File: config.mk
export PLATFORM = asap7
export DESIGN_NAME = midi_note_decoder
export DESIGN_NICKNAME = d
export VERILOG_FILES = /design/src/rtl/conffti_pkg.sv /design/src/rtl/midi_note_decoder.sv
export SDC_FILE = /design/constraint.sdc
export NUM_CORES = 1
export LEC_CHECK = 0
export BUFFER_PORTS_ARGS = -buffer_cell BUFx2_ASAP7_75t_R
export CELL_PAD_IN_SITES_DETAIL_PLACEMENT = 0
export CELL_PAD_IN_SITES_GLOBAL_PLACEMENT = 1
export CORE_ASPECT_RATIO = 0.8
export CORE_UTILIZATION = 40
export CORNER = TC
export CTS_BUF_LIST = BUFx16f_ASAP7_75t_R
export DETAILED_ROUTE_END_ITERATION = 7
export HOLD_SLACK_MARGIN = 6.0
export PLACE_DENSITY_LB_ADDON = 0.15
export SYNTH_ARGS = -nofsm -noshare
export SYNTH_HDL_FRONTEND = slang
export SYNTH_SLANG_ARGS = --single-unit
File: constraint.sdc
# times in ps, capacitances in fF
create_clock -name clk -period 220 [get_ports clk]
set_input_delay 22 -clock clk [delete_from_list [all_inputs] [get_ports clk]]
set_output_delay 22 -clock clk [all_outputs]
set_load 2 [all_outputs]
File: src/rtl/conffti_pkg.sv
// conffti_pkg: definitions shared across the conFFTi synth blocks.
//   note_en_t          - note event kind carried from the decoder to the voice allocator
//   MIDI status nibbles - upper nibble of channel-voice status bytes
//   midi_dec_state_t   - MIDI note decoder parser state
package conffti_pkg;

   typedef enum logic {
      OFF = 1'b0,
      ON  = 1'b1
   } note_en_t;

   localparam logic [3:0] NOTE_OFF      = 4'h8;
   localparam logic [3:0] NOTE_ON       = 4'h9;
   localparam logic [3:0] PROG_CHANGE   = 4'hC;
   localparam logic [3:0] CHAN_PRESSURE = 4'hD;

   // IDLE: no running status. WAIT_D1/WAIT_D2: expecting first/second data byte.
   typedef enum logic [1:0] {
      IDLE    = 2'd0,
      WAIT_D1 = 2'd1,
      WAIT_D2 = 2'd2
   } midi_dec_state_t;

endpackage

File: src/rtl/midi_note_decoder.sv
// midi_note_decoder: parses a MIDI byte stream (with running status and transparent
// real-time bytes) into note on/off events for the voice allocator.
// Parameters:
//   CHANNEL    - MIDI channel accepted when OMNI=0
//   OMNI       - 1 accepts note messages on every channel
// Ports:
//   clk        - clock, rising edge
//   reset      - asynchronous active-high reset
//   byte_valid - qualifies byte_in for one cycle
//   byte_in    - received MIDI byte
//   event_en   - one-cycle note event strobe (voice allocator input_en)
//   note_en    - ON/OFF for the event, held between events
//   note       - MIDI note number, held between events
//   velocity   - note velocity (0 for OFF), held between events
//   sync_error - one-cycle strobe when a data byte arrives with no running status
module midi_note_decoder
   import conffti_pkg::*;
#(
   parameter logic [3:0] CHANNEL = 4'd0,
   parameter bit         OMNI    = 1'b0
) (
   input  logic       clk,
   input  logic       reset,
   input  logic       byte_valid,
   input  logic [7:0] byte_in,
   output logic       event_en,
   output note_en_t   note_en,
   output logic [6:0] note,
   output logic [6:0] velocity,
   output logic       sync_error
);

   midi_dec_state_t r_state, w_state;
   logic [7:0]      r_status, w_status;   // running status, 0 when none
   logic [6:0]      r_data1, w_data1;
   logic            r_event_en, w_event_en;
   logic            r_sync_error, w_sync_error;
   note_en_t        r_note_en, w_note_en;
   logic [6:0]      r_note, w_note;
   logic [6:0]      r_velocity, w_velocity;

   logic            w_complete;
   logic [6:0]      w_data2;
   logic            w_one_byte;
   logic            w_is_note;
   logic            w_chan_ok;

   assign w_one_byte = (r_status[7:4] == PROG_CHANGE) || (r_status[7:4] == CHAN_PRESSURE);
   assign w_is_note  = (r_status[7:4] == NOTE_ON) || (r_status[7:4] == NOTE_OFF);
   assign w_chan_ok  = OMNI || (r_status[3:0] == CHANNEL);

   always_comb begin
      w_state      = r_state;
      w_status     = r_status;
      w_data1      = r_data1;
      w_event_en   = 1'b0;
      w_sync_error = 1'b0;
      w_note_en    = r_note_en;
      w_note       = r_note;
      w_velocity   = r_velocity;
      w_complete   = 1'b0;
      w_data2      = '0;

      if (byte_valid) begin
         if (byte_in[7]) begin
            if (byte_in[7:3] == 5'b11111) begin
               // Real-time byte: transparent, even in the middle of a message.
            end else if (byte_in[7:4] == 4'hF) begin
               w_status = '0;
               w_state  = IDLE;
            end else begin
               w_status = byte_in;
               w_state  = WAIT_D1;
            end
         end else begin
            case (r_state)
               IDLE: w_sync_error = 1'b1;
               WAIT_D1: begin
                  w_data1 = byte_in[6:0];
                  if (w_one_byte) begin
                     w_complete = 1'b1;
                  end else begin
                     w_state = WAIT_D2;
                  end
               end
               WAIT_D2: begin
                  w_data2    = byte_in[6:0];
                  w_complete = 1'b1;
                  w_state    = WAIT_D1;
               end
               default: w_state = IDLE;
            endcase
         end
      end

      // One-byte messages are never note messages, so r_data1 is always the note here.
      if (w_complete && w_is_note && w_chan_ok) begin
         w_event_en = 1'b1;
         w_note     = r_data1;
         if ((r_status[7:4] == NOTE_ON) && (w_data2 != 7'd0)) begin
            w_note_en  = ON;
            w_velocity = w_data2;
         end else begin
            w_note_en  = OFF;
            w_velocity = 7'd0;
         end
      end
   end

   always_ff @(posedge clk or posedge reset) begin
      if (reset) begin
         r_state      <= IDLE;
         r_status     <= '0;
         r_data1      <= '0;
         r_event_en   <= 1'b0;
         r_sync_error <= 1'b0;
         r_note_en    <= OFF;
         r_note       <= '0;
         r_velocity   <= '0;
      end else begin
         r_state      <= w_state;
         r_status     <= w_status;
         r_data1      <= w_data1;
         r_event_en   <= w_event_en;
         r_sync_error <= w_sync_error;
         r_note_en    <= w_note_en;
         r_note       <= w_note;
         r_velocity   <= w_velocity;
      end
   end

   assign event_en   = r_event_en;
   assign sync_error = r_sync_error;
   assign note_en    = r_note_en;
   assign note       = r_note;
   assign velocity   = r_velocity;

endmodule

* Yosys cells after proc, flatten, opt, wreduce, memory -nomap -nowiden *
Cells that the tools add are included.

storage, ports and cells
  word-level logic and storage cells = 51
  output and inout port bits = 17
  register bits after elaboration = 34

cells by class
  reduce and logical (&&, ||, !) cells = 11
  bitwise logic cells = 2
  eq/ne operators = 11
  multiplexer cells = 19

operator list
  operator                                                          count
  7-bit 2-to-1 mux                                                  4
  4-bit == test (second input constant)                             5
  1-bit 2-to-1 mux                                                  9
  8-bit 2-to-1 mux                                                  1
  7-bit nonzero test                                                1
  2-bit 2-to-1 mux                                                  3
  2-bit one-hot mux with 3 select lines                             1
  3-bit AND reduction                                               2
  5-bit == test (second input constant)                             1
  4-bit logical NOT                                                 1
  2-bit inequality test (second input constant)                     2
  4-bit AND reduction                                               1
  1-bit logical AND                                                 3
  3-bit inequality test (second input constant)                     1
  2-bit by 1-bit == test with 1-bit output (second input constant)  1
  2-bit == test (second input constant)                             1
  2-bit logical NOT                                                 1
  1-bit logical OR                                                  2
  1-bit inverter                                                    2
  1-bit one-hot mux with 2 select lines                             1

* Longest topological paths before layout *
Gate-level depths: netlist (run 1).

  depth after elaboration = 9
  mapped depth = 5

* Worst setup path after synthesis (run 1) *
OpenSTA, ideal clock, no wires.

  kind = reg-to-reg
  start = reg r_status[3]
  end = reg r_velocity[2] (netlist: velocity[2])
  required time = 201.1 ps
  cell stages (with the launch flop) = 5
  clock period less this slack = 249.2 ps
  library setup time = 18.9 ps
  path slack = -29.2 ps
  data arrival time = 230.3 ps
  cells stage by stage = DFFASRHQNx1 > AND5x2 > AND5x2 > AND5x2 > AO22x2

between the ends
  longest elaborated chain between the ends = 2

ends and longest elaborated chain
  item                    line                      RTL
  from (decl)             midi_note_decoder.sv:34   logic [7:0] r_status, w_status;
  from (signal assigned)  midi_note_decoder.sv:122  r_status <= w_status;
  4-bit logical NOT       midi_note_decoder.sv:50   assign w_chan_ok = OMNI || (r_status[3:0] == CHANNEL);
  1-bit logical AND       midi_note_decoder.sv:97   if (w_complete && w_is_note && w_chan_ok) begin
  to (signal assigned)    midi_note_decoder.sv:128  r_velocity <= w_velocity;
  to (decl)               midi_note_decoder.sv:40   logic [6:0] r_velocity, w_velocity;

Every way passes these cells.
A chain may end at the register's enable or synchronous reset.

* Final worst setup path (run 1) *
  start = reg r_status[3]
  end = reg r_velocity[1] (netlist: velocity[1])

Same word-level chain as after synthesis.

==> impl_metrics.env, run 1 <==
export IMPL_drive_gt1_share_pct=32.23
export IMPL_crit_slowest_cell="DFFASRHQNx1"
export IMPL_tightest_slew_ps=103.0
export IMPL_clock_sinks=34
export IMPL_drv_cap=0
export IMPL_syn2layout_area_growth_pct=33.27
export IMPL_fin_skew_ps=2.196
export IMPL_grt_pass1_wl_um=712
export IMPL_wirelength_um=433
export IMPL_whs_ps=10.31
export IMPL_crit_chain="AND5x2 -> AND5x2 -> AND5x2 -> AO22x2"
export IMPL_synth_top_area_cell="DFFASRHQNx1"
export IMPL_gr_total_overflow=0
export IMPL_grt_pass1_vias=1520
export IMPL_peakVddDrop_mv=7.233
export IMPL_drtAntennaViolNets=0
export IMPL_antennaDiodeCount=0
export IMPL_grt_setup_unrepaired="yes"
export IMPL_drc=0
export IMPL_violations="negative setup slack"
export IMPL_core_um2=53.89
export IMPL_worstPathArrival_ps=253
export IMPL_wl_per_cell_um=1.672
export IMPL_drv_slew=0
export IMPL_crit_buf_inv=0
export IMPL_yosys_warnings=1
export IMPL_nNetsFinal=221
export IMPL_fin_crit_ps=232.2
export IMPL_async_reset_ff_share_pct=100.0
export IMPL_track_usage_pct=6.193
export IMPL_ys_top_cells_by_area="DFFASRHQNx1, INVx1, AO22x1, AO22x2, AND5x2"
export IMPL_htree_levels=2
export IMPL_critPathMostFrequentCell="AND5x2"
export IMPL_timing_final_ws_setup_ps=-12.15
export IMPL_setup_viol_count_final=15
export IMPL_path_class="reg2reg"
export IMPL_fmax_mhz=4308
export IMPL_detail_route_vias_per_cell=6.027
export IMPL_synth_common_cells="DFFASRHQNx1, INVx1, AO22x1, AND3x1, NAND2x1"
export IMPL_pre_cts_slack_ps=-17.39
export IMPL_clk_path_buf_depth=2
export IMPL_num_vias=1561
export IMPL_end_kind="flop"
export IMPL_p_leak_nw=21.48
export IMPL_ys_seq_area_share_pct=57.55
export IMPL_clock_root_buffer="BUFx16f"
export IMPL_cpPeakStageDelay_ps=60
export IMPL_ctsHoldBuffers=0
export IMPL_die_w_um=10.37
export IMPL_startpoint_type="flop"
export IMPL_pwr_density_cell_nw_per_um2=16780
export IMPL_dieArea_um2=90.09
export IMPL_ys_seq_elements=34
export IMPL_slew_headroom_pct=67.81
export IMPL_finalPower_w=0.0005007
export IMPL_synthCells=135
export IMPL_ys_flop_type="DFFASRHQNx1"
export IMPL_cts_made_buffers=5
export IMPL_io_pins=28
export IMPL_critical_path_top_delay_family="simple AND/OR/NAND/NOR gates"
export IMPL_synth_most_common_cell="DFFASRHQNx1"
export IMPL_syn_area_um2=22.40
export IMPL_crit_required_ps=241
export IMPL_io_buffers=27
export IMPL_dp_hpwl_um=315.1
export IMPL_gp_congestion=0.5029
export IMPL_clk_latency_ps=39
export IMPL_clk_pin_slew_ps=10
export IMPL_start_util_pct=41.56
export IMPL_first_pass_iters=2
export IMPL_crit_fanout=8
export IMPL_synthDistinctLibCells=23
export IMPL_status="finished, violations left"
export IMPL_worstHoldPathType="in2reg"
export IMPL_yosys_area_top_type_share_pct=57.55
export IMPL_utilization_pct=55.38
export IMPL_drt_initial_drc_count=26
export IMPL_grt_max_degree=35
export IMPL_avgSynthCellArea_um2=0.1659
export IMPL_cts_tree="built"
export IMPL_row_count=24
export IMPL_hold_viol=0
export IMPL_min_period_over_period_pct=105.5
export IMPL_die_h_um=8.692
## report_power, final
part	total (W)	leakage [nW]	internal (W)	switching [W]
clock network	0.000240	2.76	0.000161	0.0000790
logic	0.0000730	12.8	0.0000349	0.0000381
registers	0.000187	5.89	0.000172	0.0000151
total	0.000501	21.5	0.000368	0.000132
## cell families after synthesis
| logic type | synth area share [%] |
|---|---|
| AOI/OAI and AO/OA | 18.42 |
| buffers and inverters | 7.357 |
| DFF | 57.55 |
| other | 0.1953 |
| and+or+nand+nor | 16.47 |
## path summary, 6_finish.rpt
check	start	to	slack [ps]	depth (start not counted)
worst max-delay path	r_status[3]	velocity[1]	-12	4
worst min-delay path	byte_in[2]	velocity[2]	10	2
worst max register to register	r_status[3]	velocity[1]	-12	4
worst min register to register	note[0]	note[0]	58	1
max in group asynchronous	reset	r_status[5]	171	3
min in group asynchronous	reset	note[6]	22	3
## registers in the layout, indices dropped and copies added (netlist names)
| register | flops |
|---|---|
| r_state | 2 |
| velocity | 7 |
| event_en | 1 |
| r_status | 8 |
| note | 7 |
| sync_error | 1 |
| note_en | 1 |
| r_data1 | 7 |
## cells in the final DEF, fill, tap and decap left out, types with 2 or more instances in the layout
cell / instances
NOR2x1: 2
BUFx16f: 5
OA21x2: 7
INVx3: 2
BUFx3: 8
TIEHIx1: 34
INVx1: 31
OR4x1: 3
AO22x2: 7
AO22x1: 9
AND3x1: 8
AND5x1: 2
DFFASRHQNx1: 34
BUFx2: 27
AO21x1: 2
NAND2x2: 2
AOI21x1: 7
NAND2x1: 8
AND5x2: 3
## worst register-to-register path, stage by stage (launching register included)
cell and delay [ps]:
DFFASRHQNx1 60, AND5x2 44, AND5x2 38, AND5x2 46, AO22x2 26
## cell type report
class	instances	area, µm²
multi-input cells	67	7.975
tie cells	34	1.487
well taps	48	1.400
clock inverters	3	0.2041
fillers	293	24.04
repair buffers	37	2.931
flip-flops and latches	34	12.89
inverters	31	1.356
clock buffers	5	1.604
## through the flow
step / TNS [ps] / cell area [µm²] / cells
after floorplan: -207.9 / 23.93 / 168
after global placement: -114.4 / 27.60 / 247
after detailed placement: -133.6 / 27.60 / 247
after CTS: -127.2 / 29.41 / 255
after global routing: -207.8 / 29.85 / 259
final: -111.7 / 29.85 / 259
## metal layers
metal	wire length [µm]	global-route usage (%)	vias to the layer above
M7	0	0	-
M6	0	0	0
M3	218	12.57	91
M1	-	-	571
M5	13	1.876	0
M4	36	2.305	20
M2	164	13.44	879
## repair_timing
item | in CTS | in global routing
setup buffers | 0 | 3
pin swaps | 1 | 3
cloned | 0 | 1
endpoints found under the hold margin | 0 | 0
resized for setup | 0 | 2
endpoints found under the setup margin | 8 | 20
No activity file was read; power rests on OpenSTA's default activity.
==> run 2: changes to the inputs <==
--- a/config.mk
+++ b/config.mk
@@ -8,7 +8,6 @@
 export BUFFER_PORTS_ARGS = -buffer_cell BUFx2_ASAP7_75t_R
 export CELL_PAD_IN_SITES_DETAIL_PLACEMENT = 0
 export CELL_PAD_IN_SITES_GLOBAL_PLACEMENT = 1
-export CORE_ASPECT_RATIO = 0.8
 export CORE_UTILIZATION = 40
 export CORNER = TC
 export CTS_BUF_LIST = BUFx16f_ASAP7_75t_R
==> run 2 against run 1 <==
The flow still finishes with violations (negative setup slack). Largest cell class unchanged. Power fell by 0.30%. First-iteration DRC count stayed put. Clock skew shrank 0.43 ps. Clock power shrank 2%. Flip-flop and latch count did not move. Via count is 2.0% lower. Critical path type unchanged. Sequential share of layout area down 0.50 points. Clock-buffer cell count did not move. Final cell count is 3.1% higher. Critical path depth unchanged. Final area rose by 1.2%. Largest power group unchanged. Utilization rose by 0.20 points.
==> impl_metrics.env, run 2 (same netlist as run 1, synthesis figures left out) <==
export IMPL_path_class="reg2reg"
export IMPL_cts_tree="built"
export IMPL_nNetsFinal=223
export IMPL_detail_route_vias_per_cell=5.730
export IMPL_timing_final_ws_setup_ps=-15.35
export IMPL_grt_pass1_wl_um=722
export IMPL_gr_total_overflow=0
export IMPL_placed_area_um2=27.98
export IMPL_first_pass_iters=2
export IMPL_clock_sinks=34
export IMPL_syn2layout_area_growth_pct=34.83
export IMPL_dp_hpwl_um=332.9
export IMPL_clk_path_buf_depth=2
export IMPL_dieArea_um2=89.91
export IMPL_crit_fanout=8
export IMPL_crit_required_ps=241
export IMPL_violations="negative setup slack"
export IMPL_grt_setup_unrepaired="yes"
export IMPL_fmax_mhz=4249
export IMPL_clk_latency_ps=39
export IMPL_fin_area_um2=30.20
export IMPL_worstPathArrival_ps=256
export IMPL_grt_pass1_vias=1452
export IMPL_io_pins=28
export IMPL_layout_common_cells="DFFASRHQNx1, TIEHIx1, INVx1"
export IMPL_wl_per_cell_um=1.708
export IMPL_regMostFlops="r_status"
export IMPL_end_kind="flop"
export IMPL_die_w_um=9.482
export IMPL_io_buffers=27
export IMPL_antennaDiodeCount=0
export IMPL_wirelength_um=456
export IMPL_core_um2=54.33
export IMPL_num_vias=1530
export IMPL_drc=0
export IMPL_worstHoldPathType="in2reg"
export IMPL_slew_headroom_pct=67.23
export IMPL_htree_levels=2
export IMPL_whs_ps=9.850
export IMPL_start_util_pct=41.22
export IMPL_p_leak_nw=21.72
export IMPL_worstHoldStart="byte_in[0]"
export IMPL_setup_tns_ps=-220.1
export IMPL_cts_made_buffers=5
export IMPL_fin_crit_ps=235.3
export IMPL_r2r_start="r_status[3]"
export IMPL_fin_skew_ps=1.765
export IMPL_dp_cells=256
export IMPL_peakVddDrop_mv=5.127
export IMPL_drv_slew=0
export IMPL_pwr_density_cell_nw_per_um2=16530
export IMPL_track_usage_pct=6.666
export IMPL_startpoint_type="flop"
export IMPL_grt_max_degree=35
export IMPL_pre_cts_slack_ps=-22.82
export IMPL_fin_cells=267
export IMPL_min_period_over_period_pct=107.0
export IMPL_drtAntennaViolNets=0
export IMPL_clk_pin_slew_ps=10
export IMPL_tightest_slew_ps=104.9
export IMPL_die_h_um=9.482
export IMPL_gp_congestion=0.5501
export IMPL_hold_viol=0
export IMPL_largest_reg_flops=8
export IMPL_ctsHoldBuffers=0
export IMPL_drv_cap=0
export IMPL_setup_viol_count_final=22
export IMPL_drive_gt1_share_pct=32.39
export IMPL_clock_root_buffer="BUFx16f"
export IMPL_drt_initial_drc_count=26
export IMPL_status="finished, violations left"
export IMPL_crit_start="r_status[3]"
export IMPL_row_count=27
[run 2: cell types whose count changed in the layout (fill, tap and decap cells not counted), sizes merged]
cell	previous run	this run
BUF	42	44
[run 2: repair_timing]
item,4_1_cts,5_1_grt
endpoints found under the setup margin,19,23
setup buffers,2,0
resized for setup,1,3
pin swaps,4,2
gates cloned,1,0
[run 2: report_power, final]
part	switching (W)	internal, W	total, W
sequential	0.0000149	0.000172	0.000187
clock	0.0000760	0.000160	0.000236
combinational	0.0000392	0.0000367	0.0000759
total	0.000130	0.000369	0.000499
[run 2: layer usage]
metal | track usage [%] | routed length, µm
M2 | 14.69 | 179
M3 | 12.73 | 221
M4 | 3.583 | 43
M5 | 1.775 | 12
M6 | 0 | 0
M7 | 0 | 0
[run 2: worst paths after layout]
| kind | end | slack [ps] | depth (start not counted) |
|---|---|---|---|
| max | velocity[4] | -15 | 4 |
| min | velocity[0] | 10 | 2 |
| max reg2reg | velocity[4] | -15 | 4 |
| min reg2reg | note[0] | 58 | 1 |
| max in group asynchronous | note[1] | 172 | 3 |
| min in group asynchronous | r_status[7] | 19 | 3 |
[run 2: final cells by class]
class / instances / area, µm²
clock buffers: 5 / 1.604
clock inverters: 3 / 0.1604
fillers: 292 / 24.13
inverters: 31 / 1.371
multi-input cells: 67 / 7.975
flip-flops and latches: 34 / 12.89
well taps: 54 / 1.575
tie cells: 34 / 1.487
repair buffers: 39 / 3.135
[run 2: worst max-delay path: stages (launching register included)]
cell,delay [ps]
DFFASRHQNx1,61
AND5x2,44
AND5x2,36
AND5x2,49
AO22x2,26
[run 2: through the flow]
| step | util [%] | total power (W) |
|---|---|---|
| after global placement | 51.50 | 0.0002617 |
| after global routing | 55.58 | 0.0005137 |
| after floorplan | - | 0.0002421 |
| after CTS | 55.37 | 0.0005022 |
| final | 55.58 | 0.0004992 |
| after detailed placement | 51.50 | 0.0002630 |
==> run 3: changes to the inputs <==
--- a/config.mk
+++ b/config.mk
@@ -8,6 +8,7 @@
 export BUFFER_PORTS_ARGS = -buffer_cell BUFx2_ASAP7_75t_R
 export CELL_PAD_IN_SITES_DETAIL_PLACEMENT = 0
 export CELL_PAD_IN_SITES_GLOBAL_PLACEMENT = 1
+export CORE_MARGIN = 1.2
 export CORE_UTILIZATION = 40
 export CORNER = TC
 export CTS_BUF_LIST = BUFx16f_ASAP7_75t_R
==> run 3 against run 2 <==
The run still ends with negative setup slack unresolved. Critical endpoint is now velocity[0]. First-iteration DRC count up 38%. Clock power up 3%. Flip-flop and latch count unchanged. Sequential power about the same. Sequential share of layout area down 0.59 points. Hold slack worse by 0.25 ps. Worst setup slack better by 1.7 ps. Via count up 4.1%. Largest cell class unchanged. Final area up 1.4%.
==> impl_metrics.env, run 3 (same netlist as run 1, synthesis figures left out) <==
export IMPL_drtAntennaViolNets=0
export IMPL_detail_route_vias_per_cell=5.896
export IMPL_crit_slowest_cell="DFFASRHQNx1"
export IMPL_pwr_density_cell_nw_per_um2=16540
export IMPL_violations="negative setup slack"
export IMPL_tightest_slew_ps=103.6
export IMPL_track_usage_pct=5.876
export IMPL_gp_congestion=0.5046
export IMPL_clk_pin_slew_ps=11
export IMPL_m4WireLength_um=31
export IMPL_wl_per_cell_um=1.696
export IMPL_fin_skew_ps=2.690
export IMPL_core_um2=53.93
export IMPL_nFillCells=281
export IMPL_wl_m3_um=225
export IMPL_p_leak_nw=22.64
export IMPL_clock_sinks=34
export IMPL_die_h_um=9.882
export IMPL_cts_made_buffers=5
export IMPL_critPathMostFrequentCell="AND5x2"
export IMPL_status="finished, violations left"
export IMPL_drive_gt1_share_pct=34.26
export IMPL_die_w_um=9.882
export IMPL_nNetsFinal=226
export IMPL_io_pins=28
export IMPL_clk_path_buf_depth=2
export IMPL_row_count=27
export IMPL_htree_levels=2
export IMPL_crit_chain="AND5x2 -> AND5x2 -> AND5x2 -> AO22x2"
export IMPL_grt_setup_unrepaired="yes"
export IMPL_dp_hpwl_um=328
export IMPL_grt_pass1_vias=1470
export IMPL_end_kind="flop"
export IMPL_path_class="reg2reg"
export IMPL_pre_cts_slack_ps=-22.47
export IMPL_worstPathArrival_ps=255
export IMPL_syn2layout_area_growth_pct=36.72
export IMPL_timing_final_ws_setup_ps=-13.66
export IMPL_antennaDiodeCount=0
export IMPL_grt_max_degree=35
export IMPL_io_buffers=27
export IMPL_clk_latency_ps=40
export IMPL_multi_input_area_um2=7.975
export IMPL_cpPeakStageDelay_ps=59
export IMPL_num_vias=1592
export IMPL_drc=0
export IMPL_min_period_over_period_pct=106.2
export IMPL_grt_pass1_wl_um=727
export IMPL_r2r_slack_ps=-14
export IMPL_largest_reg_flops=8
export IMPL_routedLengthm2_um=189
export IMPL_cts_tree="built"
export IMPL_setup_tns_ps=-170.4
export IMPL_clock_root_buffer="BUFx16f"
export IMPL_layout_common_cells="DFFASRHQNx1, TIEHIx1, INVx1"
export IMPL_gr_total_overflow=0
export IMPL_setup_viol_count_final=22
export IMPL_crit_required_ps=241
export IMPL_hold_viol=0
export IMPL_fmax_mhz=4280
export IMPL_fin_crit_ps=233.7
export IMPL_drv_cap=0
export IMPL_start_util_pct=41.53
export IMPL_wirelength_um=458
export IMPL_slew_headroom_pct=67.62
export IMPL_crit_fanout=8
export IMPL_peakVddDrop_mv=6.117
export IMPL_first_pass_iters=4
export IMPL_drv_slew=0
export IMPL_drt_initial_drc_count=36
export IMPL_regMostFlops="r_status"
export IMPL_worstHoldPathType="in2reg"
export IMPL_startpoint_type="flop"
export IMPL_seqCellArea_um2=12.89
export IMPL_dieArea_um2=97.65
==> run 3: path summary, 6_finish.rpt <==
kind / from / endpoint / cells after the start
setup / recovery: r_status[3] / velocity[0] / 4
hold / removal: byte_in[1] / velocity[1] / 2
setup reg to reg: r_status[3] / velocity[0] / 4
hold reg to reg: note[0] / note[0] / 1
max in group asynchronous: reset / note[5] / 3
min in group asynchronous: reset / r_status[7] / 3
==> run 3: repair_timing <==
action,CTS,global route
endpoints found under the setup margin,15,22
pin swaps,2,1
setup buffers,2,2
hold buffers,0,0
gates cloned,0,1
resized for setup,1,4
==> run 3: layout make-up <==
class	instances	share of cell area (%)
tap	54	5.143
multi-input combinational	67	26.05
tie	34	4.857
timing repair buffer	42	11.48
clock buffer	5	5.238
inverter	31	4.476
sequential	34	42.10
clock inverter	3	0.6667
==> run 3: where the power goes <==
part	switching [W]	internal (W)	total (W)
registers	0.0000150	0.000172	0.000187
clock network	0.0000811	0.000161	0.000242
logic	0.0000392	0.0000378	0.0000770
==> run 3: worst max-delay path: cells and delay by family, from the launching register on <==
family	cells	cell delay, ps
AND/OR/NAND/NOR	3	128
flip-flops	1	59
AO/OA/AOI/OAI	1	27
==> run 3: routing by layer <==
metal / track usage, % / vias to the layer above / part of all wire [%]
M7: 0 / - / 0
M6: 0 / 0 / 0
M5: 1.709 / 0 / 2.6
M4: 2.426 / 15 / 6.8
M3: 11.47 / 77 / 49
M2: 13.09 / 919 / 41
M1: - / 581 / -
==> run 3: through the flow <==
stage,power [W],hold slack [ps],utilization [%],cells,instance area [µm²]
finish,0.0005064,9.602,56.77,270,30.62
CTS,0.0005066,8.757,55.74,267,30.06
floorplan,0.0002421,27.06,-,168,23.93
detailed placement,0.0002631,51.22,52.04,257,28.07
global route,0.0005191,9.243,56.77,270,30.62
global placement,0.0002620,51.33,52.04,257,28.07
